Note: the PDK is modified. The flow below ran on IHP SG13G2 with a modified .lib file, in which the cells' delays, pin capacitances and power were randomly rescaled. The results are therefore not those of the original IHP SG13G2. The other PDK files (.lef, .gds, wire RC) are unchanged.

$ cat src/rtl/uart_port_if.sv
// CPU-side handshake bundle of uart_port: transmit request/data/busy and
// receive ready/data/clear plus the sticky framing-error flag.
interface uart_port_if #(
    parameter int WORD = 32
);
    logic            uart_start;
    logic [WORD-1:0] uart_t_data;
    logic            uart_busy;
    logic            uart_clear;
    logic            uart_ready;
    logic [WORD-1:0] uart_r_data;
    logic            frame_err;

    // CPU / MEM-stage side
    modport master (
        output uart_start, uart_t_data, uart_clear,
        input  uart_busy, uart_ready, uart_r_data, frame_err
    );

    // UART port side
    modport slave (
        input  uart_start, uart_t_data, uart_clear,
        output uart_busy, uart_ready, uart_r_data, frame_err
    );
endinterface

$ cat src/rtl/uart_port.sv
// uart_port: 8N1 UART responder. Serializes one byte per uart_start on txd,
// deserializes rxd into a one-entry holding register with ready/clear, and
// keeps a sticky framing-error flag.
// Optional feature macro: UART_PARITY_EN adds an even-parity bit to both
// directions (11-bit frame); a receive parity mismatch discards the byte.
module uart_port #(
    parameter int CLK_FREQ = 50000000,
    parameter int BAUD     = 9600,
    parameter int WORD     = 32
) (
    input  logic       clk,
    input  logic       rst,
    uart_port_if.slave cpu,
    output logic       txd,
    input  logic       rxd
);
    localparam int DIV = CLK_FREQ / BAUD;
    localparam int CW  = (DIV > 1) ? $clog2(DIV) : 1;
    localparam logic [CW-1:0] DIV_M1  = CW'(DIV - 1);
    localparam logic [CW-1:0] HALF_M1 = CW'(DIV / 2 - 1);

    // Mid-bit sampling needs at least a few clocks per bit.
    if (DIV < 4) begin : g_div_check
        $error("uart_port: CLK_FREQ/BAUD must be >= 4");
    end

    // ------------------------------------------------------------------
    // Transmitter
    // ------------------------------------------------------------------
`ifdef UART_PARITY_EN
    typedef enum logic [2:0] {TX_IDLE, TX_START, TX_DATA, TX_PAR, TX_STOP} tx_state_t;
`else
    typedef enum logic [2:0] {TX_IDLE, TX_START, TX_DATA, TX_STOP} tx_state_t;
`endif

    tx_state_t     tx_state_q, tx_state_d;
    logic [CW-1:0] tx_cnt_q, tx_cnt_d;
    logic [2:0]    tx_idx_q, tx_idx_d;
    logic [7:0]    tx_byte_q, tx_byte_d;
    logic          txd_q, txd_d;
    logic          busy_q, busy_d;
    logic          tx_bit_end;

    // Only the low byte of the transmit bus is serialized.
    logic unused_t_data_hi;
    assign unused_t_data_hi = ^cpu.uart_t_data[WORD-1:8];

    // TX next state: the divider restarts at 0 on every state entry, so each
    // state lasts exactly DIV clocks; a start held through STOP chains frames.
    always_comb begin
        tx_state_d = tx_state_q;
        tx_cnt_d   = tx_cnt_q + 1'b1;
        tx_idx_d   = tx_idx_q;
        tx_byte_d  = tx_byte_q;
        tx_bit_end = (tx_cnt_q == DIV_M1);
        case (tx_state_q)
            TX_IDLE: begin
                tx_cnt_d = '0;
                if (cpu.uart_start) begin
                    tx_byte_d  = cpu.uart_t_data[7:0];
                    tx_state_d = TX_START;
                end
            end
            TX_START: begin
                if (tx_bit_end) begin
                    tx_cnt_d   = '0;
                    tx_idx_d   = '0;
                    tx_state_d = TX_DATA;
                end
            end
            TX_DATA: begin
                if (tx_bit_end) begin
                    tx_cnt_d = '0;
                    if (tx_idx_q == 3'd7) begin
`ifdef UART_PARITY_EN
                        tx_state_d = TX_PAR;
`else
                        tx_state_d = TX_STOP;
`endif
                    end else begin
                        tx_idx_d = tx_idx_q + 3'd1;
                    end
                end
            end
`ifdef UART_PARITY_EN
            TX_PAR: begin
                if (tx_bit_end) begin
                    tx_cnt_d   = '0;
                    tx_state_d = TX_STOP;
                end
            end
`endif
            TX_STOP: begin
                if (tx_bit_end) begin
                    tx_cnt_d = '0;
                    if (cpu.uart_start) begin
                        tx_byte_d  = cpu.uart_t_data[7:0];
                        tx_state_d = TX_START;
                    end else begin
                        tx_state_d = TX_IDLE;
                    end
                end
            end
            default: begin
                tx_cnt_d   = '0;
                tx_state_d = TX_IDLE;
            end
        endcase
    end

    // txd and busy are registered from the next state so the pin is glitch-free
    // and changes on the same edge as the state.
    always_comb begin
        txd_d  = 1'b1;
        busy_d = (tx_state_d != TX_IDLE);
        case (tx_state_d)
            TX_START: txd_d = 1'b0;
            TX_DATA:  txd_d = tx_byte_d[tx_idx_d];
`ifdef UART_PARITY_EN
            TX_PAR:   txd_d = ^tx_byte_d;
`endif
            default:  txd_d = 1'b1;
        endcase
    end

    // TX state register; reset forces the line idle immediately.
    always_ff @(posedge clk or negedge rst) begin
        if (!rst) begin
            tx_state_q <= TX_IDLE;
            tx_cnt_q   <= '0;
            tx_idx_q   <= '0;
            tx_byte_q  <= '0;
            txd_q      <= 1'b1;
            busy_q     <= 1'b0;
        end else begin
            tx_state_q <= tx_state_d;
            tx_cnt_q   <= tx_cnt_d;
            tx_idx_q   <= tx_idx_d;
            tx_byte_q  <= tx_byte_d;
            txd_q      <= txd_d;
            busy_q     <= busy_d;
        end
    end

    assign txd           = txd_q;
    assign cpu.uart_busy = busy_q;

    // ------------------------------------------------------------------
    // Receiver
    // ------------------------------------------------------------------
`ifdef UART_PARITY_EN
    typedef enum logic [2:0] {RX_IDLE, RX_START, RX_DATA, RX_PAR, RX_STOP, RX_WAIT_IDLE} rx_state_t;
`else
    typedef enum logic [2:0] {RX_IDLE, RX_START, RX_DATA, RX_STOP, RX_WAIT_IDLE} rx_state_t;
`endif

    logic [1:0]    sync_q;
    logic          rx_s;
    rx_state_t     rx_state_q, rx_state_d;
    logic [CW-1:0] rx_cnt_q, rx_cnt_d;
    logic [2:0]    rx_idx_q, rx_idx_d;
    logic [7:0]    rx_shift_q, rx_shift_d;
    logic          rx_load, rx_err, rx_bit_end;
`ifdef UART_PARITY_EN
    logic          par_ok_q, par_ok_d;
`endif
    logic          ready_q, ready_d;
    logic [7:0]    rdata_q, rdata_d;
    logic          ferr_q, ferr_d;

    // Two-flop synchronizer for the asynchronous serial input; idles high.
    always_ff @(posedge clk or negedge rst) begin
        if (!rst) sync_q <= 2'b11;
        else      sync_q <= {sync_q[0], rxd};
    end

    assign rx_s = sync_q[1];

    // RX next state: confirm the start bit at half a bit, then sample each
    // following bit every DIV clocks so samples land mid-bit.
    always_comb begin
        rx_state_d = rx_state_q;
        rx_cnt_d   = rx_cnt_q + 1'b1;
        rx_idx_d   = rx_idx_q;
        rx_shift_d = rx_shift_q;
        rx_load    = 1'b0;
        rx_err     = 1'b0;
        rx_bit_end = (rx_cnt_q == DIV_M1);
`ifdef UART_PARITY_EN
        par_ok_d   = par_ok_q;
`endif
        case (rx_state_q)
            RX_IDLE: begin
                rx_cnt_d = '0;
                if (!rx_s) rx_state_d = RX_START;
            end
            RX_START: begin
                if (rx_cnt_q == HALF_M1) begin
                    rx_cnt_d = '0;
                    if (!rx_s) begin
                        rx_idx_d   = '0;
                        rx_state_d = RX_DATA;
                    end else begin
                        rx_state_d = RX_IDLE;   // glitch, not a start bit
                    end
                end
            end
            RX_DATA: begin
                if (rx_bit_end) begin
                    rx_cnt_d   = '0;
                    rx_shift_d = {rx_s, rx_shift_q[7:1]};
                    if (rx_idx_q == 3'd7) begin
`ifdef UART_PARITY_EN
                        rx_state_d = RX_PAR;
`else
                        rx_state_d = RX_STOP;
`endif
                    end else begin
                        rx_idx_d = rx_idx_q + 3'd1;
                    end
                end
            end
`ifdef UART_PARITY_EN
            RX_PAR: begin
                if (rx_bit_end) begin
                    rx_cnt_d   = '0;
                    par_ok_d   = (rx_s == ^rx_shift_q);
                    rx_state_d = RX_STOP;
                end
            end
`endif
            RX_STOP: begin
                if (rx_bit_end) begin
                    rx_cnt_d = '0;
                    if (rx_s) begin
                        rx_state_d = RX_IDLE;
`ifdef UART_PARITY_EN
                        rx_load = par_ok_q;
                        rx_err  = !par_ok_q;
`else
                        rx_load = 1'b1;
`endif
                    end else begin
                        rx_err     = 1'b1;
                        rx_state_d = RX_WAIT_IDLE;
                    end
                end
            end
            RX_WAIT_IDLE: begin
                rx_cnt_d = '0;
                if (rx_s) rx_state_d = RX_IDLE;
            end
            default: begin
                rx_cnt_d   = '0;
                rx_state_d = RX_IDLE;
            end
        endcase
    end

    // Holding register: clear drops ready/err, but a same-cycle load or new
    // error wins; an overrun simply overwrites the data.
    always_comb begin
        ready_d = ready_q;
        rdata_d = rdata_q;
        ferr_d  = ferr_q;
        if (cpu.uart_clear) begin
            ready_d = 1'b0;
            ferr_d  = 1'b0;
        end
        if (rx_load) begin
            ready_d = 1'b1;
            rdata_d = rx_shift_q;
        end
        if (rx_err) ferr_d = 1'b1;
    end

    // RX state and holding register.
    always_ff @(posedge clk or negedge rst) begin
        if (!rst) begin
            rx_state_q <= RX_IDLE;
            rx_cnt_q   <= '0;
            rx_idx_q   <= '0;
            rx_shift_q <= '0;
`ifdef UART_PARITY_EN
            par_ok_q   <= 1'b0;
`endif
            ready_q    <= 1'b0;
            rdata_q    <= '0;
            ferr_q     <= 1'b0;
        end else begin
            rx_state_q <= rx_state_d;
            rx_cnt_q   <= rx_cnt_d;
            rx_idx_q   <= rx_idx_d;
            rx_shift_q <= rx_shift_d;
`ifdef UART_PARITY_EN
            par_ok_q   <= par_ok_d;
`endif
            ready_q    <= ready_d;
            rdata_q    <= rdata_d;
            ferr_q     <= ferr_d;
        end
    end

    assign cpu.uart_ready  = ready_q;
    assign cpu.uart_r_data = {{(WORD-8){1'b0}}, rdata_q};
    assign cpu.frame_err   = ferr_q;

endmodule

$ cat src/flat_wrapper.sv
// flat-port wrapper written by rule: the top's interface ports become plain ports
module uart_port_flat 
#(
    parameter int CLK_FREQ = 50000000,
    parameter int BAUD     = 9600,
    parameter int WORD     = 32
)
  (clk, rst, txd, rxd, cpu_uart_start, cpu_uart_t_data, cpu_uart_clear, cpu_uart_busy, cpu_uart_ready, cpu_uart_r_data, cpu_frame_err);
  uart_port_if #(.WORD(WORD)) cpu_i ();
  input  logic clk;
  input  logic rst;
  output logic txd;
  input  logic rxd;
  input wire logic [$bits(cpu_i.uart_start)-1:0] cpu_uart_start;
  input wire logic [$bits(cpu_i.uart_t_data)-1:0] cpu_uart_t_data;
  input wire logic [$bits(cpu_i.uart_clear)-1:0] cpu_uart_clear;
  output wire logic [$bits(cpu_i.uart_busy)-1:0] cpu_uart_busy;
  output wire logic [$bits(cpu_i.uart_ready)-1:0] cpu_uart_ready;
  output wire logic [$bits(cpu_i.uart_r_data)-1:0] cpu_uart_r_data;
  output wire logic [$bits(cpu_i.frame_err)-1:0] cpu_frame_err;
  assign cpu_i.uart_start = cpu_uart_start;
  assign cpu_i.uart_t_data = cpu_uart_t_data;
  assign cpu_i.uart_clear = cpu_uart_clear;
  assign cpu_uart_busy = cpu_i.uart_busy;
  assign cpu_uart_ready = cpu_i.uart_ready;
  assign cpu_uart_r_data = cpu_i.uart_r_data;
  assign cpu_frame_err = cpu_i.frame_err;
  uart_port #(.CLK_FREQ(CLK_FREQ), .BAUD(BAUD), .WORD(WORD)) u_core (.clk(clk), .rst(rst), .cpu(cpu_i), .txd(txd), .rxd(rxd));
endmodule
$ cat config.mk
export PLATFORM = ihp-sg13g2
export DESIGN_NAME = uart_port_flat
export DESIGN_NICKNAME = d
export VERILOG_FILES = /design/src/rtl/uart_port_if.sv /design/src/rtl/uart_port.sv /design/src/flat_wrapper.sv
export SDC_FILE = /design/constraint.sdc
export NUM_CORES = 1
export LEC_CHECK = 0
export BUFFER_PORTS_ARGS = -buffer_cell sg13g2_buf_4
export CORE_MARGIN = 25
export CORE_UTILIZATION = 45
export CTS_CLUSTER_DIAMETER = 60
export DETAILED_ROUTE_END_ITERATION = 16
export LIB_FILES = /design/modified/sg13g2_stdcell_typ_1p20V_25C.lib
export PLACE_DENSITY = 0.69
export SLEW_MARGIN = 20
export SYNTH_ARGS = -nofsm -noshare
export SYNTH_HDL_FRONTEND = slang
export SYNTH_SLANG_ARGS = --single-unit
$ cat constraint.sdc
create_clock -name clk -period 1.3 [get_ports clk]
set_input_delay 0.065 -clock clk [delete_from_list [all_inputs] [get_ports clk]]
set_output_delay 0.065 -clock clk [all_outputs]
set_load 0.05 [all_outputs]
$ cat ihp-sg13g2_excerpts/config.mk
# From ihp-sg13g2/config.mk (excerpt)
# A value set with ?= is a default, which the design's own settings replace.
export DONT_USE_CELLS += \
sg13g2_lgcp_1 \
sg13g2_sighold \
sg13g2_slgcp_1 \
sg13g2_dfrbp_2
export CORE_MARGIN ?= 17.5
export PLACE_DENSITY ?= 0.65
export MIN_ROUTING_LAYER    ?= Metal2
export MAX_ROUTING_LAYER    ?= Metal5
$ cat ihp-sg13g2_excerpts/tech.lef
# From ihp-sg13g2/lef/sg13g2_tech.lef (excerpt)
LAYER Metal1
  TYPE ROUTING ;
  DIRECTION HORIZONTAL ;
  PITCH 0.42 ;
  WIDTH 0.16 ;
END Metal1
LAYER Metal2
  TYPE ROUTING ;
  DIRECTION VERTICAL ;
  PITCH 0.48 ;
  WIDTH 0.20 ;
END Metal2
LAYER Metal3
  TYPE ROUTING ;
  DIRECTION HORIZONTAL ;
  PITCH 0.42 ;
  WIDTH 0.20 ;
END Metal3
LAYER Metal4
  TYPE ROUTING ;
  DIRECTION VERTICAL ;
  PITCH 0.48 ;
  WIDTH 0.20 ;
END Metal4
LAYER Metal5
  TYPE ROUTING ;
  DIRECTION HORIZONTAL ;
  PITCH 0.42 ;
  WIDTH 0.20 ;
END Metal5
# From ihp-sg13g2/lef/sg13g2_stdcell.lef (excerpt)
SITE CoreSite
  CLASS CORE ;
  SIZE 0.48 BY 3.78 ;
END CoreSite
$ cat ihp-sg13g2_excerpts/setRC.tcl
# From ihp-sg13g2/setRC.tcl (excerpt)
# kohm/um and pF/um, for estimates until the routed wires are extracted.
set_layer_rc -layer Metal2 -resistance 2.53519E-03 -capacitance 1.69121E-04
set_layer_rc -layer Metal3 -resistance 1.54329E-03 -capacitance 1.82832E-04
set_layer_rc -layer Metal4 -resistance 6.31424E-04 -capacitance 1.66454E-04
set_layer_rc -layer Metal5 -resistance 6.84051E-04 -capacitance 8.57431E-05
set_wire_rc -signal -resistance 2.07259E-03 -capacitance 1.73072E-04
set_wire_rc -clock -resistance 2.48603E-03 -capacitance 1.44812E-04
$ cat ihp-sg13g2_excerpts/modified/cells.lib
/* modified .lib (not the original values) */
/* Excerpt of the modified library that the flow read. Cells: for some kinds of gate, the type with
   the most instances after synthesis of run 1. Some cells of the worst setup path after layout of
   run 1 are included. Some of that path's arcs have their delay table, with only the index points
   near the path's slews and loads. Of an arc's conditions, only those that set its delay on the
   path are kept. Further tables are examples, with their first few index points only. Everything
   else is left out. */
/* /design/modified/sg13g2_stdcell_typ_1p20V_25C.lib (modified) */
library (sg13g2_stdcell_typ_1p20V_25C) {
  delay_model : table_lookup;
  capacitive_load_unit (1,pf);
  leakage_power_unit : "1pW";
  time_unit : "1ns";
  voltage_unit : "1V";
  nom_voltage : 1.2;
  power_lut_template (POWER_7x7ds1) {
    variable_1 : input_transition_time;
    variable_2 : total_output_net_capacitance;
  }
  lu_table_template (TIMING_DELAY_7x7ds1) {
    variable_1 : input_net_transition;
    variable_2 : total_output_net_capacitance;
  }
  power_lut_template (passive_POWER_7x1ds1) {
    variable_1 : input_transition_time;
  }
  cell (sg13g2_a221oi_1) {
    area : 14.5152;
    cell_leakage_power : 202.056;
    pin (Y) {
      direction : "output";
      function : "!((A1*A2)+(B1*B2)+C1)";
      max_capacitance : 0.3;
      timing () {
        related_pin : "A1";
        timing_sense : negative_unate;
        timing_type : combinational;
        when : "(A2 * B1 * !B2 * !C1)";
        cell_rise (TIMING_DELAY_7x7ds1) {
          index_1 ("0.0186, 0.0966, 0.174");
          index_2 ("0.001, 0.0234, 0.039");
          values ( \
            "0.0768888, 0.221292, 0.320343", \
            "0.0972986, 0.243216, 0.342513", \
            "0.111464, 0.259742, 0.35925" \
          );
        }
      }
    }
    pin (A1) {
      direction : "input";
      capacitance : 0.0026699;
      rise_capacitance : 0.00264712;
      fall_capacitance : 0.00269266;
    }
    pin (A2) {
      direction : "input";
      capacitance : 0.00270222;
      rise_capacitance : 0.00274568;
      fall_capacitance : 0.00265877;
    }
    pin (B1) {
      direction : "input";
      capacitance : 0.00263208;
      rise_capacitance : 0.00262459;
      fall_capacitance : 0.00263956;
    }
    pin (B2) {
      direction : "input";
      capacitance : 0.00271853;
      rise_capacitance : 0.00277672;
      fall_capacitance : 0.00266035;
    }
    pin (C1) {
      direction : "input";
      capacitance : 0.00257031;
      rise_capacitance : 0.00264003;
      fall_capacitance : 0.00250059;
    }
  }
  cell (sg13g2_and2_1) {
    area : 9.072;
    cell_leakage_power : 116.969;
    pin (X) {
      direction : "output";
      function : "(A*B)";
      max_capacitance : 0.3;
    }
    pin (A) {
      direction : "input";
      capacitance : 0.00246628;
      rise_capacitance : 0.00246804;
      fall_capacitance : 0.00246452;
    }
    pin (B) {
      direction : "input";
      capacitance : 0.00246004;
      rise_capacitance : 0.00251181;
      fall_capacitance : 0.00240826;
    }
  }
  cell (sg13g2_and4_1) {
    area : 14.5152;
    pin (X) {
      direction : "output";
      function : "(A*B*C*D)";
      max_capacitance : 0.3;
      timing () {
        related_pin : "C";
        timing_sense : positive_unate;
        timing_type : combinational;
        cell_rise (TIMING_DELAY_7x7ds1) {
          index_1 ("0.0186, 0.0966, 0.174");
          index_2 ("0.001, 0.0234");
          values ( \
            "0.118039, 0.190436", \
            "0.142667, 0.215315", \
            "0.161438, 0.235085" \
          );
        }
      }
    }
    pin (A) {
      direction : "input";
      capacitance : 0.00229868;
      rise_capacitance : 0.00228571;
      fall_capacitance : 0.00231165;
    }
    pin (B) {
      direction : "input";
      capacitance : 0.00242092;
      rise_capacitance : 0.00245435;
      fall_capacitance : 0.00238747;
    }
    pin (C) {
      direction : "input";
      capacitance : 0.00241645;
      rise_capacitance : 0.00245892;
      fall_capacitance : 0.00237399;
    }
    pin (D) {
      direction : "input";
      capacitance : 0.00242418;
      rise_capacitance : 0.0024758;
      fall_capacitance : 0.00237254;
    }
  }
  cell (sg13g2_buf_1) {
    area : 7.2576;
    cell_leakage_power : 153.341;
    pin (X) {
      direction : "output";
      function : "A";
      max_capacitance : 0.3;
    }
    pin (A) {
      direction : "input";
      capacitance : 0.00215022;
      rise_capacitance : 0.00217809;
      fall_capacitance : 0.00212235;
    }
  }
  cell (sg13g2_buf_2) {
    area : 9.072;
    pin (X) {
      direction : "output";
      function : "A";
      max_capacitance : 0.6;
      timing () {
        related_pin : "A";
        timing_sense : positive_unate;
        timing_type : combinational;
        cell_rise (TIMING_DELAY_7x7ds1) {
          index_1 ("0.0966, 0.174, 0.3294");
          index_2 ("0.001, 0.0468");
          values ( \
            "0.077612, 0.13672", \
            "0.0977184, 0.158056", \
            "0.126817, 0.190665" \
          );
        }
      }
    }
    pin (A) {
      direction : "input";
      capacitance : 0.0024883;
      rise_capacitance : 0.00252985;
      fall_capacitance : 0.00244674;
    }
  }
  cell (sg13g2_dfrbpq_1) {
    area : 48.9888;
    cell_leakage_power : 541.147;
    pin (Q) {
      direction : "output";
      function : "IQ";
      max_capacitance : 0.3;
      timing () {
        related_pin : "CLK";
        timing_sense : non_unate;
        timing_type : rising_edge;
        cell_rise (TIMING_DELAY_7x7ds1) {
          index_1 ("0.0186, 0.0966");
          index_2 ("0.001, 0.0234");
          values ( \
            "0.161001, 0.228203", \
            "0.199699, 0.267493" \
          );
        }
      }
    }
    pin (CLK) {
      direction : "input";
      capacitance : 0.00240962;
      rise_capacitance : 0.00258333;
      fall_capacitance : 0.00220696;
      internal_power () {
        rise_power (passive_POWER_7x1ds1) {
          index_1 ("0.0186, 0.0966");
          values ( \
            "0.0148027, 0.0142851" \
          );
        }
      }
    }
    pin (D) {
      direction : "input";
      capacitance : 0.00123507;
      rise_capacitance : 0.00122629;
      fall_capacitance : 0.00124386;
    }
    pin (RESET_B) {
      direction : "input";
      capacitance : 0.00442539;
      rise_capacitance : 0.00443403;
      fall_capacitance : 0.00441819;
    }
    ff (IQ,IQN) {
      clear : "RESET_B'";
      clocked_on : "CLK";
      next_state : "D";
    }
  }
  cell (sg13g2_inv_1) {
    area : 5.4432;
    cell_leakage_power : 75.6038;
    pin (Y) {
      direction : "output";
      function : "!(A)";
      max_capacitance : 0.3;
      timing () {
        related_pin : "A";
        timing_sense : negative_unate;
        timing_type : combinational;
        cell_rise (TIMING_DELAY_7x7ds1) {
          index_1 ("0.0186, 0.0966");
          index_2 ("0.001, 0.0234, 0.039");
          values ( \
            "0.0156292, 0.0645216, 0.0973841", \
            "0.0302734, 0.096808, 0.13098" \
          );
        }
      }
    }
    pin (A) {
      direction : "input";
      capacitance : 0.00226529;
      rise_capacitance : 0.00230617;
      fall_capacitance : 0.00222441;
    }
  }
  cell (sg13g2_mux2_1) {
    area : 18.144;
    cell_leakage_power : 219.242;
    pin (X) {
      direction : "output";
      function : "(!S*A0)+(S*A1)";
      max_capacitance : 0.3;
      timing () {
        related_pin : "S";
        timing_sense : negative_unate;
        timing_type : combinational;
        when : "(A0 * !A1)";
        cell_fall (TIMING_DELAY_7x7ds1) {
          index_1 ("0.0186, 0.0966");
          index_2 ("0.001, 0.0234, 0.039");
          values ( \
            "0.158012, 0.23334, 0.274525", \
            "0.196071, 0.271317, 0.31264" \
          );
        }
      }
      internal_power () {
        related_pin : "S";
        rise_power (POWER_7x7ds1) {
          index_1 ("0.0186, 0.0966, 0.174");
          index_2 ("0.001, 0.0234");
          values ( \
            "0.0125259, 0.0130512", \
            "0.0123999, 0.0128985", \
            "0.0123568, 0.0127577" \
          );
        }
      }
    }
    pin (A0) {
      direction : "input";
      capacitance : 0.00225225;
      rise_capacitance : 0.00228664;
      fall_capacitance : 0.00221784;
    }
    pin (A1) {
      direction : "input";
      capacitance : 0.00233653;
      rise_capacitance : 0.00237079;
      fall_capacitance : 0.00230228;
    }
    pin (S) {
      direction : "input";
      capacitance : 0.00409075;
      rise_capacitance : 0.00412824;
      fall_capacitance : 0.00405326;
    }
  }
  cell (sg13g2_nand2_1) {
    area : 7.2576;
    cell_leakage_power : 74.746;
    pin (Y) {
      direction : "output";
      function : "!(A*B)";
      max_capacitance : 0.3;
    }
    pin (A) {
      direction : "input";
      capacitance : 0.00225103;
      rise_capacitance : 0.00228356;
      fall_capacitance : 0.00221849;
    }
    pin (B) {
      direction : "input";
      capacitance : 0.00232293;
      rise_capacitance : 0.0024149;
      fall_capacitance : 0.00223096;
    }
  }
  cell (sg13g2_nand3_1) {
    area : 9.072;
    pin (Y) {
      direction : "output";
      function : "!(A*B*C)";
      max_capacitance : 0.3;
      timing () {
        related_pin : "A";
        timing_sense : negative_unate;
        timing_type : combinational;
        cell_fall (TIMING_DELAY_7x7ds1) {
          index_1 ("0.0186, 0.0966");
          index_2 ("0.001, 0.0234");
          values ( \
            "0.0496404, 0.203675", \
            "0.0784453, 0.245302" \
          );
        }
      }
    }
    pin (A) {
      direction : "input";
      capacitance : 0.00224622;
      rise_capacitance : 0.00227428;
      fall_capacitance : 0.00221816;
    }
    pin (B) {
      direction : "input";
      capacitance : 0.0023474;
      rise_capacitance : 0.00242963;
      fall_capacitance : 0.00226517;
    }
    pin (C) {
      direction : "input";
      capacitance : 0.00232375;
      rise_capacitance : 0.0024182;
      fall_capacitance : 0.00222931;
    }
  }
  cell (sg13g2_nor2_1) {
    area : 7.2576;
    cell_leakage_power : 58.0465;
    pin (Y) {
      direction : "output";
      function : "!(A+B)";
      max_capacitance : 0.3;
      timing () {
        related_pin : "A";
        timing_sense : negative_unate;
        timing_type : combinational;
        cell_rise (TIMING_DELAY_7x7ds1) {
          index_1 ("0.0186, 0.0966, 0.174");
          index_2 ("0.001, 0.0234, 0.039");
          values ( \
            "0.029783, 0.122771, 0.186514", \
            "0.0465835, 0.144868, 0.208826", \
            "0.0557123, 0.164149, 0.228922" \
          );
        }
      }
      internal_power () {
        related_pin : "B";
        rise_power (POWER_7x7ds1) {
          index_1 ("0.0186, 0.0966, 0.174");
          index_2 ("0.001, 0.0234, 0.039");
          values ( \
            "0.00249055, 0.00295639, 0.00295918", \
            "0.00239755, 0.00267397, 0.00271358", \
            "0.00256935, 0.00264931, 0.00267054" \
          );
        }
      }
    }
    pin (A) {
      direction : "input";
      capacitance : 0.00264539;
      rise_capacitance : 0.0026206;
      fall_capacitance : 0.00267019;
    }
    pin (B) {
      direction : "input";
      capacitance : 0.00253958;
      rise_capacitance : 0.00260371;
      fall_capacitance : 0.00247545;
    }
  }
  cell (sg13g2_o21ai_1) {
    area : 9.072;
    cell_leakage_power : 126.64;
    pin (Y) {
      direction : "output";
      function : "!((A1+A2)*B1)";
      max_capacitance : 0.3;
      timing () {
        related_pin : "B1";
        timing_sense : negative_unate;
        timing_type : combinational;
        when : "(!A1 * A2)";
        cell_rise (TIMING_DELAY_7x7ds1) {
          index_1 ("0.0966, 0.174");
          index_2 ("0.001, 0.0234");
          values ( \
            "0.0549912, 0.161982", \
            "0.0687635, 0.201795" \
          );
        }
      }
    }
    pin (A1) {
      direction : "input";
      capacitance : 0.00246123;
      rise_capacitance : 0.00252885;
      fall_capacitance : 0.00239361;
    }
    pin (A2) {
      direction : "input";
      capacitance : 0.00243864;
      rise_capacitance : 0.0025751;
      fall_capacitance : 0.00230217;
    }
    pin (B1) {
      direction : "input";
      capacitance : 0.00234303;
      rise_capacitance : 0.00240872;
      fall_capacitance : 0.00227734;
    }
  }
  cell (sg13g2_or2_1) {
    area : 9.072;
    cell_leakage_power : 111.448;
    pin (X) {
      direction : "output";
      function : "(A+B)";
      max_capacitance : 0.3;
      timing () {
        related_pin : "A";
        timing_sense : positive_unate;
        timing_type : combinational;
        cell_rise (TIMING_DELAY_7x7ds1) {
          index_1 ("0.0186, 0.0966, 0.174");
          index_2 ("0.001, 0.0234");
          values ( \
            "0.037202, 0.0807451", \
            "0.0617301, 0.105618", \
            "0.077548, 0.12201" \
          );
        }
      }
    }
    pin (A) {
      direction : "input";
      capacitance : 0.00229594;
      rise_capacitance : 0.00228715;
      fall_capacitance : 0.00230472;
    }
    pin (B) {
      direction : "input";
      capacitance : 0.00213632;
      rise_capacitance : 0.00218453;
      fall_capacitance : 0.0020881;
    }
  }
  cell (sg13g2_tielo) {
    area : 7.2576;
    cell_leakage_power : 41.0721;
    pin (L_LO) {
      direction : "output";
      function : "0";
    }
  }
  cell (sg13g2_xor2_1) {
    area : 14.5152;
    cell_leakage_power : 142.309;
    pin (X) {
      direction : "output";
      function : "(A^B)";
      max_capacitance : 0.3;
      timing () {
        related_pin : "A";
        timing_sense : non_unate;
        timing_type : combinational;
        cell_rise (TIMING_DELAY_7x7ds1) {
          index_1 ("0.0186, 0.0966, 0.174");
          index_2 ("0.001, 0.0234, 0.039");
          values ( \
            "0.0369975, 0.12012, 0.177051", \
            "0.0550239, 0.140973, 0.198089", \
            "0.0660555, 0.158527, 0.216121" \
          );
        }
      }
    }
    pin (A) {
      direction : "input";
      capacitance : 0.00505584;
      rise_capacitance : 0.00511601;
      fall_capacitance : 0.00499565;
    }
    pin (B) {
      direction : "input";
      capacitance : 0.00451934;
      rise_capacitance : 0.00459076;
      fall_capacitance : 0.00444792;
    }
  }
}
The following results are with the modified .lib, not the original.
# --- Yosys cells after proc, flatten, opt, wreduce, memory -nomap -nowiden ---
# Index checks and enable logic that the tools add are counted.
op_classes:
  mux: 45
  n_addsub: 4
  order_cmp: 1
  n_eq_ne: 22
  reduce_logical: 11
op_table:
  columns: ["cell", "n"]
  rows:
  - ["$mux 3", 19]
  - ["$mux 13", 4]
  - ["$add 13x1->13 const B", 2]
  - ["$eq 13x13->1 const B", 2]
  - ["$pmux 13 s2", 1]
  - ["$mux 8", 2]
  - ["$pmux 8 s2", 1]
  - ["$eq 3x2->1 const B", 5]
  - ["$pmux 3 s5", 1]
  - ["$eq 13x12->1 const B", 1]
  - ["$pmux 3 s2", 2]
  - ["$pmux 3 s4", 1]
  - ["$mux 1", 11]
  - ["$ne 2x1->1 const B", 5]
  - ["$eq 3x1->1 const B", 3]
  - ["$eq 3x3->1 const B", 3]
  - ["$add 3x1->3 const B", 2]
  - ["$logic_not 3->1", 2]
  - ["$ne 2x2->1 const B", 3]
  - ["$reduce_and 6->1", 1]
  - ["$reduce_bool 2->1", 3]
  - ["$reduce_and 5->1", 1]
  - ["$lt 3x4->1 const B", 1]
  - ["$bmux 1 s3", 1]
  - ["other kinds (6)", 6]
word_totals:
  wordCells: 97
  input_bits: 37
  ff_bits: 68

# --- Longest topological paths before layout ---
# Gate-level depths: netlist of run 1.
depth:
  depth_word: 7
  mapped_depth: 9

# --- Worst setup path after synthesis of run 1 ---
# No wires, ideal clock.
synth_path:
  path_kind: "reg2reg"
  start: "register u_core.tx_cnt_q[0]"
  end: "register u_core.txd_q, in the netlist u_core.txd"
  arrival_ps: 1131
  required_ps: 1180
  path_stages_with_launch: 9
  slack_ps: 49
  synth_period_minus_slack_ps: 1251
  cell_sequence: "dfrbpq_1 -> and3_2 -> nand4_1 -> buf_2 -> nor4_2 -> o21ai_1 -> mux4_1 -> nand2_1 -> a21o_1"
synth_between:
  elab_chain_cells: 6
  elab_cells_between_ends: 15
  cone_classes: "3 x eq/ne; 12 x mux"
synth_lines:
  columns: ["element", "line", "text"]
  rows:
  - ["from (decl)", "uart_port.sv:37", "logic [CW-1:0] tx_cnt_q, tx_cnt_d;"]
  - ["from (signal assigned)", "uart_port.sv:137", "tx_cnt_q <= tx_cnt_d;"]
  - ["$eq 13x13->1 *", "uart_port.sv:55", "tx_bit_end = (tx_cnt_q == DIV_M1);"]
  - ["$mux 8, or another cell as far along", "uart_port.sv:94", "if (tx_bit_end) begin"]
  - ["$pmux 8 s2 / $pmux 3 s2 (equally long branches)", "uart_port.sv:56", "case (tx_state_q)"]
  - ["$bmux 1 s3", "uart_port.sv:118", "TX_DATA: txd_d = tx_byte_d[tx_idx_d];"]
  - ["$mux 1 (not written as such)", "uart_port.sv:118", null]
  - ["$pmux 1 s2 *", "uart_port.sv:116", "case (tx_state_d)"]
  - ["to (signal assigned)", "uart_port.sv:140", "txd_q <= txd_d;"]
  - ["to (decl)", "uart_port.sv:40", "logic txd_q, txd_d;"]
# Mark *: on every way between the ends. The rest lies on a longest branch, timed or not. The select of a mux whose other input is x is not followed.
# A chain may end at the register's enable or synchronous reset.

# --- Final worst setup path of run 1 ---
# Ends and elaborated chain as after synthesis.

# --- Cells and area after synthesis of run 1, for the excerpt's cell types ---
synth_cells_by_type:
  columns: ["lib_cell", "n", "area_um2"]
  rows:
  - ["dfrbpq_1", 67, 3282.2]
  - ["nor2_1", 46, 333.8]
  - ["buf_1", 32, 232.2]
  - ["mux2_1", 25, 453.6]
  - ["o21ai_1", 22, 199.6]
  - ["nand2_1", 20, 145.2]
  - ["inv_1", 14, 76.2]
  - ["xor2_1", 13, 188.7]
  - ["nand3_1", 12, 108.9]
  - ["or2_1", 12, 108.9]
  - ["a221oi_1", 9, 130.6]
  - ["and2_1", 5, 45.4]
  - ["buf_2", 4, 36.3]
  - ["and4_1", 2, 29.0]
  - ["tielo", 1, 7.3]
  - ["other types (18)", 85, 963.3]
  - ["all cells", 369, 6341.2]

# --- Worst setup path after layout of run 1, arc by arc ---
# With extracted wires. A load is pins plus wire; the timer also models wire resistance, so a delay can differ from the table's value at that load.
layout_launch:
  path_kind: "reg2reg"
  launch_clock_arrival_ns: 0.2567
layout_arcs:
  columns: ["lib_cell", "arc", "edge_in_out", "input_wire_delay_ns", "input_transition_ns", "fanout", "load_pF", "arc_delay_ns", "t_out_ns"]
  rows:
  - ["dfrbpq_1", "CLK to Q", "rise to rise", 0.0000, 0.0242, 2, 0.0072, 0.1824, 0.4391]
  - ["and3_2", "C to X", "rise to rise", 0.0001, 0.0408, 3, 0.0128, 0.1360, 0.5752]
  - ["and4_1", "C to X", "rise to rise", 0.0002, 0.0442, 3, 0.0165, 0.1760, 0.7513]
  - ["nand3_1", "A to Y", "rise to fall", 0.0003, 0.0780, 1, 0.0078, 0.1215, 0.8731]
  - ["o21ai_1", "B1 to Y", "fall to rise", 0.0002, 0.1049, 2, 0.0097, 0.0988, 0.9720]
  - ["buf_2", "A to X", "rise to rise", 0.0002, 0.1401, 1, 0.0102, 0.1009, 1.0730]
  - ["buf_8", "A to X", "rise to rise", 0.0001, 0.0304, 3, 0.0260, 0.0591, 1.1323]
  - ["mux2_1", "S to X", "rise to fall", 0.0004, 0.0218, 1, 0.0067, 0.1788, 1.3115]
  - ["a221oi_1", "A1 to Y", "fall to rise", 0.0001, 0.0515, 1, 0.0033, 0.1002, 1.4118]
  - ["a21o_1", "A2 to X", "rise to rise", 0.0000, 0.0794, 1, 0.0023, 0.0826, 1.4944]
layout_capture:
  arrival_ns: 1.4945
  required_ns: 1.4427
  slack_ns: -0.0518

The following results are with the modified .lib, not the original.
==> metrics.cfg, run 1 <==
[status]
status = complete, but fails checks
violations = max-fanout violations, negative setup slack

[grt]
grt_max_degree = 17
antenna_found_initial = 0
grt_first_pass_wirelength_mm = 17.9
grt_overflow = 0
first_global_vias = 2816
grt_usage_pct = 5.48

[yosys]
ys_top_cells_by_area = dfrbpq_1 52%, mux2_1 7.2%, nor2_1 5.3%
yosysTopAreaCell = dfrbpq_1
synth_top_area_share_pct = 51.8
yosysUniqueCellTypes = 33
synth_area_per_cell_sq_um = 17.2
ys_ff_latch = 67
synth_cells = 369
synthesis.area_sq_um = 6340
yosysSeqAreaShare_pct = 51.8
ys_warn_count = 1

[clock_tree]
clock_latency_ps = 260
cts_tree = done
root_buffer = buf_4
cts_max_level = 4
cts_buffer_depth = 2
clk_pin_slew_ps = 30
cts_sinks = 67
cts_buffers = 17

[worst_hold_path]
holdCritPathClass = in2reg
hold_depth = 3

[setup_path]
reg2reg_depth = 9
path_max_fanout = 3
ff2ff_setup_slack_ps = -50
crit_path_end_kind = register
path_class = reg2reg
arrival_ps = 1490
worstSetupEndpoint = u_core.txd
timing.rr.end = u_core.txd
critPathRequiredTime_ps = 1440
reg2reg_from = u_core.tx_cnt_q[0]
crit_path_start = u_core.tx_cnt_q[0]
cp-start-kind = register

[floorplan]
fp.dieArea_sq_um = 28500
std_cell_rows = 31
fp.dieH_um = 169
die_x_um = 169
core_sq_um = 13800
io_pins = 73
start_util_pct = 45.8
tapCellCount = 0

[routing]
routed_wl_mm = 11.3
metal4WireLength_um = 438
drt-initial-drc-count = 193
drcViolationCount = 0
via_count = 2772
ant_nets = 0
wire_per_inst_um = 23.7
metal2Wirelength_mm = 6.31
drtPass1Iterations = 4
wl_metal3_mm = 4.52
via_per_inst = 5.82

[pwr]
p_leak_nw = 345
irDropWorstVdd_v = 0.0117
total_power_mw = 6.83
p_per_area_nw_per_um2 = 892

[placement]
place_ws_ps = -20.6
port-buffer-count = 24
gp_congestion = 0.499
hpwl_mm = 8.14

[sta]
drv_fanout = 1
worst_slack_ps = -51.8
hold_viol_final = 0
finalSetupViolCount = 2
worstMarginPinSlew_ps = 295
max_freq_mhz = 740
min_period_ps = 1350
slew_violations = 0
slew-limit-headroom_pct = 88.2
rsz0062_at_grt = true
finalClockSkew_ps = 3.38
whs_ps = 32.0
min_period_over_period_pct = 104

[layout]
diodes = 0
drive_above_1_share_pct = 15.3
fin_nets = 502
syn_to_final_growth_pct = 20.8

[run]
drv_cap = 0

-- synth_stat cells --
cell type,n
dfrbpq_1,67
nor2_1,46
buf_1,32
mux2_1,25
o21ai_1,22
nand2_1,20
nand2b_1,16
inv_1,14
xor2_1,13
nand3_1,12
or2_1,12
xnor2_1,12
nor3_1,11
a221oi_1,9
nand4_1,9
nor2b_1,9
a21oi_1,6
and2_1,5
buf_2,4
a21o_1,3
a22oi_1,3
and3_1,3
nand3b_1,3
and3_2,2
and4_1,2
nor4_1,2
buf_4,1
mux4_1,1
nor2_2,1
nor3_2,1
nor4_2,1
or4_1,1
tielo,1
-- logic make-up after synthesis --
kind of cell              synth area share, %
AOI/OAI and AO/OA                        7.18
xor gates and xnor gates                 5.72
buffers and inverters                    5.67
DFF                                      51.8
muxes                                    7.75
other                                   0.114
and+or+nand+nor                          21.8
-- worst max-delay path: stages, from the launching register on --
cell,delay (ps)
dfrbpq_1,180
and3_2,140
and4_1,180
nand3_1,120
o21ai_1,100
buf_2,100
buf_8,60
mux2_1,180
a221oi_1,100
a21o_1,80
-- per-layer routing --
layer | vias to the layer above | part of all wire, % | track usage [%]
Metal5 | - | 0 | 0
Metal4 | 0 | 3.9 | 0.111
Metal3 | 70 | 40 | 7.68
Metal2 | 1231 | 56 | 15.0
Metal1 | 1471 | - | -
-- sequential cells by signal (all words and copies together) (netlist names) --
signal / flops
u_core.sync_q: 2
u_core.rx_shift_q: 8
u_core.txd: 1
u_core.tx_cnt_q: 13
u_core.rdata_q: 8
u_core.cpu.frame_err: 1
u_core.rx_idx_q: 3
u_core.tx_idx_q: 3
u_core.rx_state_q: 3
u_core.tx_state_q: 2
u_core.cpu.uart_busy: 1
u_core.cpu.uart_ready: 1
u_core.tx_byte_q: 8
u_core.rx_cnt_q: 13
-- placed cells by master (no fill, tap or decap), drive strengths merged --
cell type,synthesis,final
and3,5,5
xor2,13,13
tielo,1,24
dlygate4sd3,0,3
or2,12,12
mux2,25,25
nor2,47,47
nand4,9,9
nand3,12,12
mux4,1,1
a22oi,3,3
a221oi,9,9
nor3,12,12
xnor2,12,12
nand2b,16,16
dfrbpq,67,67
nand3b,3,3
buf,37,118
inv,14,14
nand2,20,20
a21oi,6,6
and2,5,5
or4,1,1
a21o,3,3
and4,2,2
nor2b,9,9
nor4,3,3
o21ai,22,22
-- area by class of cell --
| type | instances | area, sq um |
|---|---|---|
| clock buffers | 30 | 510 |
| repair buffers | 91 | 907 |
| flip-flops and latches | 67 | 3280 |
| tie cells | 24 | 174 |
| multi-input cells | 250 | 2710 |
| fillers | 742 | 6180 |
| inverters | 14 | 76.2 |
-- metrics by stage --
stage / utilization (%) / std cells / TNS, ps / area (sq um)
2_1_floorplan: - / 392 / 0 / 6510
3_3_place_gp: 50.3 / 431 / 0 / 6960
3_5_place_dp: 50.3 / 431 / -20.6 / 6960
4_1_cts: 54.8 / 473 / 0 / 7580
5_1_grt: 55.4 / 476 / -225 / 7660
6_report: 55.4 / 476 / -60.5 / 7660
-- worst min-delay path by stage --
stage,from,slack [ps],end
global route,cpu_uart_t_data[4],10,u_core.tx_byte_q[4]
global placement,rxd,170,u_core.sync_q[0]
CTS,cpu_uart_t_data[5],20,u_core.tx_byte_q[5]
detailed placement,rxd,170,u_core.sync_q[0]
finish,cpu_uart_t_data[4],30,u_core.tx_byte_q[4]
floorplan,rxd,110,u_core.sync_q[0]
-- where the power goes --
part           switching (mW)  total, mW  internal (mW)
clock                   0.563       1.84           1.28
combinational           0.413      0.758          0.345
sequential             0.0941       4.24           4.14
total                    1.07       6.83           5.76
-- repair_timing --
item	in CTS	in global routing
hold buffers	3	0
hold endpoints to repair	6	0
pin swaps	7	6
gates resized for setup	2	9
setup buffers	9	4
setup endpoints to repair	1	21
Power figures use the tool's default switching activity.
==> run 2, diff against run 1 <==
--- a/config.mk
+++ b/config.mk
@@ -12,6 +12,7 @@
 export DETAILED_ROUTE_END_ITERATION = 16
 export LIB_FILES = /design/modified/sg13g2_stdcell_typ_1p20V_25C.lib
 export PLACE_DENSITY = 0.69
+export SKIP_LAST_GASP = 1
 export SLEW_MARGIN = 20
 export SYNTH_ARGS = -nofsm -noshare
 export SYNTH_HDL_FRONTEND = slang
The following results are with the modified .lib, not the original.
==> run 2 against run 1 <==
Effect of this change:
- the run still ends with max-fanout violations, negative setup slack unresolved
- core utilization hardly changed
- count of clock-buffer cells in the layout unchanged
- final area hardly changed
- non-clock buffer count is the same
- critical path depth unchanged
- routed wire length fell by 0.17%
- power about the same
- sequential power is essentially flat
- register-to-register slack gained 30 ps
- sequential cell count did not move
- combinational power about the same
- largest power group unchanged
==> metrics.cfg, run 2 (synthesized netlist as in run 1, its figures left out) <==
[routing]
ant_nets = 0  ; unchanged
via_count = 2780  ; +0.29%
drtPass1Iterations = 4  ; unchanged
wire_per_inst_um = 23.6  ; -0.17%
drt-initial-drc-count = 197  ; +2.1%
routed_wl_mm = 11.2  ; -0.17%
via_per_inst = 5.84  ; +0.29%
drcViolationCount = 0  ; unchanged

[layout]
fin_cells = 476  ; unchanged
reg_top3 = u_core.rx_cnt_q x13, u_core.tx_cnt_q x13
syn_to_final_growth_pct = 20.7  ; about the same
drive_above_1_share_pct = 14.9  ; -0.42 points
final_cell_mix = 66 x dfrbpq_1, 57 x buf_1, 45 x nor2_1
final_common_cell = dfrbpq_1
fillers = 741  ; -0.13%
fin_area_sq_um = 7660  ; about the same
diodes = 0  ; unchanged
fin_nets = 502  ; unchanged

[clock_tree]
cts_tree = done
cts_buffers = 17  ; unchanged
cts_sinks = 67  ; unchanged
cts_buffer_depth = 2  ; unchanged
clk_pin_slew_ps = 30  ; about the same
root_buffer = buf_4
clock_latency_ps = 260  ; about the same
cts_max_level = 4  ; unchanged

[floorplan]
tapCellCount = 0  ; unchanged
die_x_um = 169  ; unchanged
fp.dieArea_sq_um = 28500  ; unchanged
fp.dieH_um = 169  ; unchanged
std_cell_rows = 31  ; unchanged
core_sq_um = 13800  ; unchanged
io_pins = 73  ; unchanged
start_util_pct = 45.8  ; unchanged

[setup_path]
crit_path_cell_trace = and3_2, and4_1, nand3_1, o21ai_1, buf_2, buf_8, mux2_1, a221oi_1, a21o_1
cpPeakStageDelay_ps = 180  ; about the same
arrival_ps = 1460  ; -30 ps
path_max_fanout = 3  ; unchanged
cp.depth = 9  ; unchanged
reg2reg_depth = 9  ; unchanged
cp_top_family = simple AND/OR/NAND/NOR gates
path_class = reg2reg
crit_buf_inv = 2  ; unchanged
cp-start-kind = register
slowest_stage = dfrbpq_1
crit_path_end_kind = register
critPathRequiredTime_ps = 1440  ; about the same

[worst_hold_path]
hold_depth = 3  ; unchanged
holdCritPathClass = in2reg

[sta]
slew_violations = 0  ; unchanged
slew-limit-headroom_pct = 88.2  ; about the same
drv_fanout = 1  ; unchanged
max_freq_mhz = 759  ; +2.6%
finalSetupViolCount = 1  ; -1
rsz0062_at_grt = true
finalClockSkew_ps = 3.56  ; +0.175 ps
hold_viol_final = 0  ; unchanged
worstMarginPinSlew_ps = 295  ; +0.202 ps
min_period_over_period_pct = 101  ; -2.6 points
worst_slack_ps = -17.9  ; +33.9 ps
min_period_ps = 1320  ; -33.9 ps

[status]
violations = max-fanout violations, negative setup slack
status = complete, but fails checks

[placement]
place_area_sq_um = 6960  ; unchanged
gp_congestion = 0.499  ; unchanged
hpwl_mm = 8.14  ; unchanged
port-buffer-count = 24  ; unchanged
dp.cells = 431  ; unchanged

[grt]
grt_usage_pct = 5.48  ; unchanged
antenna_found_initial = 0  ; unchanged
grt_first_pass_wirelength_mm = 17.9  ; unchanged
first_global_vias = 2816  ; unchanged
grt_max_degree = 17  ; unchanged
grt_overflow = 0  ; unchanged

[pwr]
p_leak_nw = 346  ; about the same
irDropWorstVdd_v = 0.0117  ; about the same
p_per_area_nw_per_um2 = 892  ; about the same

[run]
drv_cap = 0  ; unchanged

==> run 2: worst min-delay path: stages <==
cell and delay (ps):
buf_4 50, nor3_1 70, a221oi_1 70
==> run 2: timing repair <==
item | 4_1_cts | 5_1_grt
endpoints found under the setup margin | 1 | 21
endpoints found under the hold margin | 6 | 0
resized for setup | 2 | 7
pin swaps | 7 | 6
setup buffers | 9 | 4
hold buffers | 3 | 0
==> run 2: report_power, final <==
group / switching (mW) / internal, mW / total, mW
combinational: 0.413 / 0.345 / 0.758
sequential: 0.0941 / 4.14 / 4.24
clock: 0.560 / 1.28 / 1.84
==> run 2: layout make-up <==
type	instances	area [sq um]	area share (%)
flip-flops and latches	67	3280	42.9
multi-input cells	250	2710	35.4
repair buffers	91	904	11.8
clock buffers	30	510	6.66
tie cells	24	174	2.27
inverters	14	76.2	0.995
==> run 2: path summary, 6_finish.rpt <==
path / endpoint / slack (ps) / start
setup reg to reg: u_core.txd / -20 / u_core.tx_cnt_q[0]
min in group asynchronous: u_core.rx_idx_q[1] / 300 / rst
hold reg to reg: u_core.sync_q[1] / 200 / u_core.sync_q[0]
hold / removal: u_core.tx_byte_q[1] / 30 / cpu_uart_t_data[1]
max in group asynchronous: u_core.cpu.uart_busy / 570 / rst
setup / recovery: u_core.txd / -20 / u_core.tx_cnt_q[0]
==> run 2: stage by stage <==
step	hold slack, ps	total power, mW	setup slack (ps)	setup TNS, ps	util, %
after floorplan	112	4.78	49.3	0	-
after global placement	169	4.96	1.63	0	50.3
after detailed placement	170	4.99	-20.6	-20.6	50.3
after CTS	21.7	6.85	3.11	0	54.8
after global routing	13.8	7.08	-90.4	-179	55.3
final	33.6	6.83	-17.9	-17.9	55.3
==> run 2: per-layer routing <==
metal	share of wire (%)	routed length [um]	track usage, %
Metal2	55	6220	15.0
Metal3	40	4540	7.68
Metal4	4.3	489	0.111
Metal5	0	0	0
==> run 3, diff against run 2 <==
--- a/config.mk
+++ b/config.mk
@@ -5,6 +5,7 @@
 export SDC_FILE = /design/constraint.sdc
 export NUM_CORES = 1
 export LEC_CHECK = 0
+export ABC_AREA = 1
 export BUFFER_PORTS_ARGS = -buffer_cell sg13g2_buf_4
 export CORE_MARGIN = 25
 export CORE_UTILIZATION = 45
The following results are with the modified .lib, not the original.
==> run 3 against run 2 <==
Effect of this change:
- the run ends with max-fanout violations unresolved
- power grew 0.89%
- sequential power grew 1%
- final area shrank 4.9%
- fmax grew 14%
- register-to-register slack gained 160 ps
- critical path type unchanged
- sequential share of layout area grew 2.2 points
- combinational power grew 0.8%
==> metrics.cfg, run 3 <==
[grt]
first_global_vias = 2802  ; -0.50%
grt_usage_pct = 5.08  ; -0.40 points
grt_overflow = 0  ; unchanged
grt_first_pass_wirelength_mm = 16.6  ; -7.2%
antenna_found_initial = 0  ; unchanged
grt_max_degree = 17  ; unchanged

[setup_path]
crit_path_cell_trace = nor2_1, inv_1, nor4_1, nand3_1, buf_2, nor2b_1, inv_1, nor2_1, nor2_2, inv_1, nor2_2, inv_1, nor2_1, o21ai_1, inv_1
slowest_stage = dfrbpq_1
timing.rr.end = u_core.rx_idx_q[0]
arrival_ps = 1300  ; -160 ps
crit_path_start = u_core.rx_cnt_q[5]
worstSetupEndpoint = u_core.rx_idx_q[0]
cpPeakStageDelay_ps = 210  ; +30 ps
cp-start-kind = register
reg2reg_depth = 15  ; +6
reg2reg_from = u_core.rx_cnt_q[5]
cp.depth = 15  ; +6
ff2ff_setup_slack_ps = 140  ; +160 ps
cp_top_family = simple AND/OR/NAND/NOR gates
crit_buf_inv = 6  ; +4
critPathRequiredTime_ps = 1440  ; about the same
path_class = reg2reg
crit_top_cell = inv_1
path_max_fanout = 4  ; +1
crit_path_end_kind = register

[placement]
hpwl_mm = 7.54  ; -7.3%
gp_congestion = 0.502  ; +0.54%
place_ws_ps = 128  ; +149 ps
port-buffer-count = 24  ; unchanged
dp.cells = 463  ; +7.4%

[clock_tree]
clk_pin_slew_ps = 20  ; about the same
root_buffer = buf_4
cts_buffer_depth = 2  ; unchanged
clock_latency_ps = 260  ; about the same
cts_sinks = 67  ; unchanged
cts_max_level = 4  ; unchanged
cts_buffers = 17  ; unchanged
cts_tree = done

[sta]
finalSetupViolCount = 0  ; -1
drv_fanout = 1  ; unchanged
slew-limit-headroom_pct = 92.4  ; +4.2 points
worstMarginPinSlew_ps = 191  ; -104 ps
worst_slack_ps = 140  ; +158 ps
hold_viol_final = 0  ; unchanged
slew_violations = 0  ; unchanged
max_freq_mhz = 862  ; +14%
rsz0062_at_grt = true
finalClockSkew_ps = 3.49  ; -0.0697 ps
min_period_ps = 1160  ; -158 ps
min_period_over_period_pct = 89.2  ; -12 points

[floorplan]
fp.dieH_um = 167  ; -1.2%
start_util_pct = 46.5  ; +0.71 points
core_sq_um = 13200  ; -4.8%
fp.dieArea_sq_um = 27800  ; -2.3%
std_cell_rows = 30  ; -3.2%
io_pins = 73  ; unchanged
tapCellCount = 0  ; unchanged
die_x_um = 167  ; -1.2%

[yosys]
synth_area_per_cell_sq_um = 14.5  ; -15%
yosysUniqueCellTypes = 30  ; -9.1%
ys_top_cells_by_area = dfrbpq_1 54%, nor2_1 11%, inv_1 7.5%
synth-simple-area-share_pct = 26.9  ; +5.1 points
synth.area.mux_share_pct = 0.296  ; -7.5 points
synth-main-ff-cell = dfrbpq_1
synthTopCellsByCount = 96 x nor2_1, 84 x inv_1, 67 x dfrbpq_1, 37 x nor3_1, 36 x a21oi_1
ys_warn_count = 1  ; unchanged
synth_comb_area_leader = simple AND/OR/NAND/NOR gates
synth_compound_area_share_pct = 7.25  ; +0.069 points
yosys.area_share.xor_xnor_pct = 1.18  ; -4.5 points
yosysSeqAreaShare_pct = 53.5  ; +1.8 points
synthesis.area_sq_um = 6130  ; -3.3%
synth_cells = 422  ; +14%
yosysTopAreaCell = dfrbpq_1
yosysMostFrequentCell = nor2_1
synth_top_area_share_pct = 53.5  ; +1.8 points
ys_ff_latch = 67  ; unchanged

[status]
violations = max-fanout violations
status = complete, but fails checks

[pwr]
irDropWorstVdd_v = 0.0209  ; +78%
p_leak_nw = 325  ; -6.1%
p_per_area_nw_per_um2 = 946  ; +6.0%

[layout]
final_common_cell = nor2_1
final_cell_mix = 96 x nor2_1, 84 x inv_1, 67 x dfrbpq_1
syn_to_final_growth_pct = 18.8
reg_top3 = u_core.rx_cnt_q x13, u_core.tx_cnt_q x13
fin_cells = 504  ; +5.9%
fin_nets = 530  ; +5.6%
diodes = 0  ; unchanged
drive_above_1_share_pct = 16.9  ; +1.9 points

[routing]
drtPass1Iterations = 4  ; unchanged
drt-initial-drc-count = 169  ; -14%
drcViolationCount = 0  ; unchanged
ant_nets = 0  ; unchanged
routed_wl_mm = 9.95  ; -12%
via_count = 2699  ; -2.9%
via_per_inst = 5.36  ; -8.3%
wire_per_inst_um = 19.7  ; -16%

[worst_hold_path]
holdCritPathClass = in2reg

[run]
drv_cap = 0  ; unchanged

## run 3: cell count changes in the layout (fill, tap and decap cells not counted), sizes merged, moves of 13 or more
cell    before  now
a21oi        6   37
buf        118   76
inv         14   85
mux2        25    1
nand2b      16    1
nor2        47  103
nor3        12   42
o21ai       22    3
xor2        13    0
## run 3: layout make-up
class                      count  area [sq um]
tie                           24           174
timing repair buffer          55           660
multi-input combinational    243          2190
fill                         734          5890
clock buffer                  30           510
inverter                      85           464
sequential                    67          3280
## run 3: kinds of logic after synthesis
logic type | count (synthesis)
xor+xnor | 5
buf+inv | 111
other cells | 1
compound gates | 46
flops | 67
simple gates | 191
mux | 1
## run 3: worst min-delay path by stage
stage,from,endpoint,slack (ps),cells after the start
after floorplan,rxd,u_core.sync_q[0],110,1
after global placement,rxd,u_core.sync_q[0],180,2
after detailed placement,rxd,u_core.sync_q[0],180,2
after CTS,cpu_uart_start,u_core.tx_state_q[0],30,3
after global routing,cpu_uart_start,u_core.tx_state_q[0],40,3
final,cpu_uart_start,u_core.tx_state_q[0],40,3
## run 3: worst register-to-register path: cells and delay by family (launching register included)
family	cells	stage delay [ps]
AND/OR/NAND/NOR	8	530
AO/OA/AOI/OAI	1	70
flip-flops	1	210
buffers and inverters	6	230
## run 3: repair_timing
| item | in CTS | in global routing |
|---|---|---|
| endpoints found under the setup margin | 0 | 2 |
| setup buffers | 0 | 2 |
| gates resized for setup | 0 | 1 |
| hold buffers | 9 | 0 |
| hold endpoints to repair | 12 | 0 |
## run 3: per-layer routing
metal / vias up / track usage [%] / wire (um) / share of wire [%]
Metal1: 1483 / - / - / -
Metal4: 4 / 0 / 94 / 0.94
Metal5: - / 0 / 8 / 0.080
Metal3: 29 / 7.74 / 3920 / 39
Metal2: 1183 / 13.2 / 5920 / 60
## run 3: through the flow
stage               total power, mW  area [sq um]  util [%]  hold WS, ps  setup TNS [ps]
CTS                            6.93          7260      55.1         29.7               0
global route                   7.14          7280      55.3         41.2           -10.5
detailed placement             5.06          6600      50.1          180               0
finish                         6.89          7280      55.3         43.4               0
global placement               5.03          6600      50.1          184               0
floorplan                      4.87          6300         -          112               0
## run 3: power breakdown
part           switching [mW]  internal [mW]
Clock                   0.554           1.28
Combinational           0.455          0.309
Sequential              0.110           4.19
